--- src/rtl/csr_counter_bank_if.sv ---
// csr_counter_bank_if: CSR access request/response bundle between the execute stage and the counter bank.
interface csr_counter_bank_if;
    logic        req_valid;
    logic [11:0] csr_num;
    logic        read_csr;
    logic        write_csr;
    logic [2:0]  write_function;
    logic [31:0] write_value;
    logic        resp_valid;
    logic [31:0] read_value;
    logic        illegal_instr_exception;

    modport master (
        output req_valid, csr_num, read_csr, write_csr, write_function, write_value,
        input  resp_valid, read_value, illegal_instr_exception
    );
    modport slave (
        input  req_valid, csr_num, read_csr, write_csr, write_function, write_value,
        output resp_valid, read_value, illegal_instr_exception
    );
endinterface

--- src/rtl/csr_counter_bank.sv ---
// csr_counter_bank: RV32 cycle/time/instret/hpm counter CSRs with mcountinhibit and mhpmevent.
// One request per cycle; the registered response carries the pre-modification value.
module csr_counter_bank #(
    parameter int COUNTER_WIDTH = 64,
    parameter int NUM_HPM       = 4,
    parameter int NUM_EVENTS    = 8
) (
    input  logic                  clock,
    input  logic                  reset_n,
    input  logic                  instr_retired,
    input  logic                  time_tick,
    input  logic [NUM_EVENTS-1:0] event_in,
    csr_counter_bank_if.slave     bus
);
    localparam int CW = COUNTER_WIDTH;
    localparam int NC = 3 + NUM_HPM;
    localparam int NH = (NUM_HPM > 0) ? NUM_HPM : 1;
    localparam int EW = $clog2(NUM_EVENTS + 1);
    localparam logic [5:0]    NC_L     = 6'(NC);
    localparam logic [EW-1:0] EV_MAX   = EW'(NUM_EVENTS);
    localparam logic [31:0]   INH_MASK = 32'(64'h5 | (((64'h1 << NUM_HPM) - 64'h1) << 3));

    logic [CW-1:0] cnt_q [NC];
    logic [CW-1:0] cnt_d [NC];
    logic [31:0]   inh_q, inh_d;
    logic [EW-1:0] evt_q [NH];
    logic [EW-1:0] evt_d [NH];
    logic          resp_valid_q, resp_valid_d;
    logic [31:0]   read_value_q, read_value_d;
    logic          illegal_q, illegal_d;

    logic [4:0]          idx;
    logic                hi, is_user, cnt_ok, inh_ok, evt_ok, illegal, we;
    logic [63:0]         sel;
    logic [31:0]         old32, new32;
    logic [NC-1:0]       inc;
    logic [NUM_EVENTS:0] ev_sh;
    logic                unused_ok;

    assign unused_ok = bus.write_function[2];

    always_comb begin
        idx     = bus.csr_num[4:0];
        hi      = bus.csr_num[7];
        is_user = bus.csr_num[11:8] == 4'hC;
        // time has no machine-mode alias, so B01/B81 stay unimplemented
        cnt_ok  = (is_user || bus.csr_num[11:8] == 4'hB) && bus.csr_num[6:5] == 2'b00 &&
                  {1'b0, idx} < NC_L && !(!is_user && idx == 5'd1);
        inh_ok  = bus.csr_num == 12'h320;
        evt_ok  = bus.csr_num[11:5] == 7'h19 && idx >= 5'd3 && {1'b0, idx} < NC_L;
        illegal = !(bus.read_csr || bus.write_csr) || !(cnt_ok || inh_ok || evt_ok) ||
                  (bus.write_csr && (is_user || bus.write_function[1:0] == 2'b00));
        we      = bus.req_valid && bus.write_csr && !illegal;
        sel     = inh_ok ? 64'(inh_q) : '0;
        for (int i = 0; i < NC; i++)
            if (cnt_ok && idx == 5'(i)) sel = 64'(cnt_q[i]);
        for (int k = 0; k < NUM_HPM; k++)
            if (evt_ok && idx == 5'(k + 3)) sel = 64'(evt_q[k]);
        old32 = (cnt_ok && hi) ? sel[63:32] : sel[31:0];
        new32 = bus.write_function[1:0] == 2'b01 ? bus.write_value :
                bus.write_function[1:0] == 2'b10 ? old32 | bus.write_value :
                                                   old32 & ~bus.write_value;
        ev_sh  = {event_in, 1'b0};
        inc    = '0;
        inc[0] = !inh_q[0];
        inc[1] = time_tick;
        inc[2] = instr_retired && !inh_q[2];
        for (int k = 0; k < NUM_HPM; k++)
            inc[k + 3] = ev_sh[evt_q[k]] && !inh_q[k + 3];
        // a write replaces the increment of the whole counter, not just the written half
        for (int i = 0; i < NC; i++) begin
            cnt_d[i] = cnt_q[i] + {{(CW - 1){1'b0}}, inc[i]};
            if (we && cnt_ok && idx == 5'(i))
                cnt_d[i] = hi ? {new32[CW-33:0], cnt_q[i][31:0]} : {cnt_q[i][CW-1:32], new32};
        end
        inh_d = (we && inh_ok) ? new32 & INH_MASK : inh_q;
        evt_d = evt_q;
        for (int k = 0; k < NUM_HPM; k++)
            if (we && evt_ok && idx == 5'(k + 3))
                evt_d[k] = (new32[EW-1:0] > EV_MAX) ? '0 : new32[EW-1:0];
        resp_valid_d = bus.req_valid;
        illegal_d    = bus.req_valid && illegal;
        read_value_d = (bus.req_valid && !illegal) ? old32 : '0;
    end

    always_ff @(posedge clock or negedge reset_n) begin
        if (!reset_n) begin
            cnt_q        <= '{default: '0};
            inh_q        <= '0;
            evt_q        <= '{default: '0};
            resp_valid_q <= 1'b0;
            read_value_q <= '0;
            illegal_q    <= 1'b0;
        end else begin
            cnt_q        <= cnt_d;
            inh_q        <= inh_d;
            evt_q        <= evt_d;
            resp_valid_q <= resp_valid_d;
            read_value_q <= read_value_d;
            illegal_q    <= illegal_d;
        end
    end

    assign bus.resp_valid              = resp_valid_q;
    assign bus.read_value              = read_value_q;
    assign bus.illegal_instr_exception = illegal_q;
endmodule

--- src/flat_wrapper.sv ---
// flat-port wrapper written by rule: the top's interface ports become plain ports
module csr_counter_bank_flat 
#(
    parameter int COUNTER_WIDTH = 64,
    parameter int NUM_HPM       = 4,
    parameter int NUM_EVENTS    = 8
)
  (clock, reset_n, instr_retired, time_tick, event_in, bus_req_valid, bus_csr_num, bus_read_csr, bus_write_csr, bus_write_function, bus_write_value, bus_resp_valid, bus_read_value, bus_illegal_instr_exception);
  csr_counter_bank_if bus_i ();
  input  logic clock;
  input  logic reset_n;
  input  logic instr_retired;
  input  logic time_tick;
  input  logic [NUM_EVENTS-1:0] event_in;
  input wire logic [$bits(bus_i.req_valid)-1:0] bus_req_valid;
  input wire logic [$bits(bus_i.csr_num)-1:0] bus_csr_num;
  input wire logic [$bits(bus_i.read_csr)-1:0] bus_read_csr;
  input wire logic [$bits(bus_i.write_csr)-1:0] bus_write_csr;
  input wire logic [$bits(bus_i.write_function)-1:0] bus_write_function;
  input wire logic [$bits(bus_i.write_value)-1:0] bus_write_value;
  output wire logic [$bits(bus_i.resp_valid)-1:0] bus_resp_valid;
  output wire logic [$bits(bus_i.read_value)-1:0] bus_read_value;
  output wire logic [$bits(bus_i.illegal_instr_exception)-1:0] bus_illegal_instr_exception;
  assign bus_i.req_valid = bus_req_valid;
  assign bus_i.csr_num = bus_csr_num;
  assign bus_i.read_csr = bus_read_csr;
  assign bus_i.write_csr = bus_write_csr;
  assign bus_i.write_function = bus_write_function;
  assign bus_i.write_value = bus_write_value;
  assign bus_resp_valid = bus_i.resp_valid;
  assign bus_read_value = bus_i.read_value;
  assign bus_illegal_instr_exception = bus_i.illegal_instr_exception;
  csr_counter_bank #(.COUNTER_WIDTH(COUNTER_WIDTH), .NUM_HPM(NUM_HPM), .NUM_EVENTS(NUM_EVENTS)) u_core (.clock(clock), .reset_n(reset_n), .instr_retired(instr_retired), .time_tick(time_tick), .event_in(event_in), .bus(bus_i));
endmodule
--- config.mk ---
export PLATFORM = ihp-sg13g2
export DESIGN_NAME = csr_counter_bank_flat
export DESIGN_NICKNAME = d
export VERILOG_FILES = /design/src/rtl/csr_counter_bank_if.sv /design/src/rtl/csr_counter_bank.sv /design/src/flat_wrapper.sv
export SDC_FILE = /design/constraint.sdc
export NUM_CORES = 2
export LEC_CHECK = 0
export BUFFER_PORTS_ARGS = -buffer_cell sg13g2_buf_2
export CAP_MARGIN = 20
export CORE_AREA = 18 18 404 407
export CTS_CLUSTER_DIAMETER = 120
export DETAILED_ROUTE_END_ITERATION = 8
export DIE_AREA = 0 0 422 425
export GPL_TIMING_DRIVEN = 0
export HOLD_SLACK_MARGIN = 0.08
export SLEW_MARGIN = 20
export SYNTH_ARGS = -nofsm -noshare
export SYNTH_HDL_FRONTEND = slang
export SYNTH_SLANG_ARGS = --single-unit
--- constraint.sdc ---
create_clock -name clock -period 2.57 [get_ports clock]
set_input_delay 0.514 -clock clock [delete_from_list [all_inputs] [get_ports clock]]
set_output_delay 0.514 -clock clock [all_outputs]
set_load 0.01 [all_outputs]
==> summary.txt <==
Yosys
  – Multiplexer area fraction after synthesis: 4.495%
  – Number of synthesized register bits: 504
  – Commonest cells in the netlist: dfrbpq_1, buf_1, nand2_1
  – Post-synthesis sequential area ratio: 37.20%
  – Syn Nets: between 4000 and 5000
  – Share of the synthesized area in the top cell type: 37.20%
  – Xor/xnor share of the synthesized area: 2.165%
  – Top cells by area, synth: dfrbpq_1, a221oi_1, buf_1, mux2_1, o21ai_1
  – Primary FF master, synth: dfrbpq_1
  – YS warnings: 1
  – Compound-Gate Fraction of Synth Area: 16.74%
  – Syn Std Cell Area: 66370 um2
  – Main combinational cell family by area after synthesis: simple AND/OR/NAND/NOR gates
  – Synth cell types: 40
  – Leading area contributor after synthesis: dfrbpq_1
  – Most frequent cell after synthesis: dfrbpq_1
  – Simple-Gate Fraction of Synth Area: 25.23%
  – Cell count after synthesis: 4517
  – Synth Area per Inst: 14.69 um2

Timing
  – Normalized max-slew margin: between 70 and 80%
  – Final Hold Vio Count: 0
  – Final slew viol count: 0
  – Worst hold margin: 0.2676 ns
  – RSZ-0062 raised after global routing: true
  – Post-Route Skew: 0.01206 ns
  – Setup TNS: -2.969 ns
  – Max-fanout violation count: 1
  – Worst-margin pin slew: 0.6368 ns
  – Final worst slack: -0.1021 ns
  – Endpoints failing setup: between 100 and 150
  – Min cycle time layout: roughly 2.7 ns
  – Period utilization: 104.0%
  – F_max: between 0.3 and 0.4 GHz

Routing
  – Routed Antenna Nets: 0
  – DR WL/cell: 54.14 um
  – Post-route DRC: 0
  – Via-to-Cell Ratio: 8.231
  – Drt pass-1 iters: 6
  – Metal2 WL: between 90000 and 100000 um
  – Vias: 42170
  – WL final: 277300 um
  – First-iteration detailed-routing DRC count: about 5700
  – Metal3 Wirelength: 114900 um
  – Metal4 wire length: ~51000 um

Final layout
  – Finished Layout Cells: roughly 5100
  – Final Net Count: roughly 5200
  – Fillers: 8564
  – FF+latch area: 24690 um2
  – Area Overhead vs Synth: 14.22%
  – Area occupied by multi-input gates: 32460 um2
  – Share of layout cells above drive strength 1: 17.61%
  – Final Core Density: 51.01%

Placement
  – Hpwl dp: between 200000 and 250000 um
  – Placer Congestion: between 0.7 and 0.8
  – Inst Count DP: 4933
  – Port Buffers: 71

Clock network
  – Clock root buffer: buf_16
  – Worst-Skew Late Latency: roughly 0.34 ns
  – CTS buffer count: 81
  – Clock-pin transition on the worst setup and hold timing paths: around 0.030 ns
  – Clock tree buffer depth: 3
  – Clock Sinks: 504
  – CTS tree: built
  – H-tree levels: 4

Hold path
  – Hold path cells: 1
  – Hold EP: u_core.bus.resp_valid
  – Hold crit path type: in2reg
  – Hold_sp: bus_req_valid

Power and ir drop
  – Power per Cell Area: 260.8 nW/um2
  – P_leak: 5018 nW
  – Worst vdd ir: 12.39 mV

Worst setup path
  – Critical Path RT: 2.77 ns
  – Reg-to-reg setup timing slack: 0.06 ns
  – CP arrival: 2.87 ns
  – Crit start category: input pin
  – Critical path endpoint category: register
  – Worst reg-to-reg path cell count: 13
  – Reg2reg start: u_core.evt_q[8]
  – CP max FO: 8
  – Worst reg2reg endpoint: u_core.cnt_q[149]
  – CP Class: in2reg

Die
  – Die area: 179400 um2
  – IO Pins: 96
  – FP Rows: between 100 and 150
  – DIE HEIGHT: 425 um
  – Tapcells: 0
  – Die X: 422 um
  – Starting Density: 44.66%
  – Core Box Area: roughly 150000 um2

Global routing
  – Vias in the first global route: 37880
  – Initial antenna violation count: 2
  – Largest net degree at the start of global routing: 17
  – All-Layer GR Usage: between 15 and 20%
  – GRT overflow: 0
  – First-pass GRT wire length: around 370000 um

Flow run
  – Max cap viols: 0

Run status
  – Failing checks: max-fanout violations, negative setup slack
  – Outcome: finished with violations
## worst max-delay path by stage
stage / from / to / slack, ns / cells past startpoint
floorplan: bus_csr_num[11] / u_core.cnt_q[442] / 0.47 / 15
CTS: bus_csr_num[3] / u_core.cnt_q[237] / 0.0004 / 19
detailed placement: bus_csr_num[1] / u_core.cnt_q[129] / -1.80 / 17
finish: bus_csr_num[9] / u_core.cnt_q[435] / -0.10 / 19
global route: bus_csr_num[3] / u_core.cnt_q[408] / -0.03 / 18
global placement: reset_n / u_core.cnt_q[62] / -4.79 / 1
## repair_timing
| item | in CTS | in global routing |
|---|---|---|
| pin swaps | 63 | 52 |
| resized for setup | 257 | 105 |
| hold endpoints to repair | 0 | 0 |
| endpoints found under the setup margin | 434 | 296 |
| setup buffers | 75 | 33 |
| hold buffers | 0 | 0 |
## layout by cell type (no fill, tap or decap), types with 29 or more instances in the layout
cell type and n:
nand3_1 206, buf_4 180, nor3_1 164, buf_16 90, and3_1 80, and2_1 123, a22oi_1 192, a221oi_1 271
buf_2 411, and4_1 93, mux2_1 156, a21oi_1 198, or2_1 34, xnor2_1 82, o21ai_1 300, buf_1 657
a21o_1 39, nor2b_1 50, nand2b_1 48, nor4_1 70, nor2_1 224, dfrbpq_1 504, nand4_1 163, inv_1 154
nor4_2 29, nand2_1 341, buf_8 109
## where the power goes
group	internal, W	switching [W]
logic	0.000576	0.00112
clock network	0.00459	0.00263
registers	0.0108	0.000101
## critical path: stages
cell      delay (ns)
buf_2           0.11
nand2b_1        0.09
buf_2           0.09
buf_1           0.10
nor3_2          0.06
and2_1          0.08
buf_2           0.08
buf_8           0.08
buf_4           0.11
buf_4           0.11
buf_8           0.10
a22oi_1         0.24
nand4_1         0.21
nand3b_1        0.14
nand3_1         0.05
buf_2           0.14
buf_4           0.16
buf_4           0.24
a221oi_1        0.13
## sequential cells by signal, summed over array words and instances (netlist names)
signal and flops:
u_core.cnt_q 448, u_core.bus.illegal_instr_exception 1, u_core.inh_q 6, u_core.evt_q 16, u_core.bus.resp_valid 1, u_core.bus.read_value 32
## per-layer routing
layer	GRT usage (%)	share of wire (%)	up-vias
Metal1	-	-	17590
Metal2	37.84	35	19650
Metal3	29.87	41	4044
Metal4	8.032	18	875
Metal5	2.414	4.9	-
## cell type report
cell class / count / share of cell area, %
buffer: 846 / 11.57
multi-input combinational: 3012 / 42.82
clock buffer: 81 / 4.847
inverter: 154 / 1.125
sequential: 504 / 32.57
antenna: 2 / 0.01436
clock inverter: 4 / 0.03829
timing repair buffer: 520 / 7.017
## metrics by stage
| stage | power [W] | area, um2 | worst slack [ns] |
|---|---|---|---|
| floorplan | 0.01157 | 66370 | 0.4750 |
| global placement | 0.01245 | 67020 | -4.795 |
| detailed placement | 0.01240 | 69520 | -1.804 |
| CTS | 0.01956 | 74950 | 0.0004137 |
| global route | 0.02001 | 75800 | -0.03071 |
| finish | 0.01977 | 75810 | -0.1021 |
## logic make-up after synthesis
kind of cell,Yosys count
DFF,504
AOI/OAI and AO/OA,1007
buffers and inverters,1001
muxes,160
xor gates and xnor gates,99
and+or+nand+nor,1746
No activity file was read; power rests on OpenSTA's default activity.
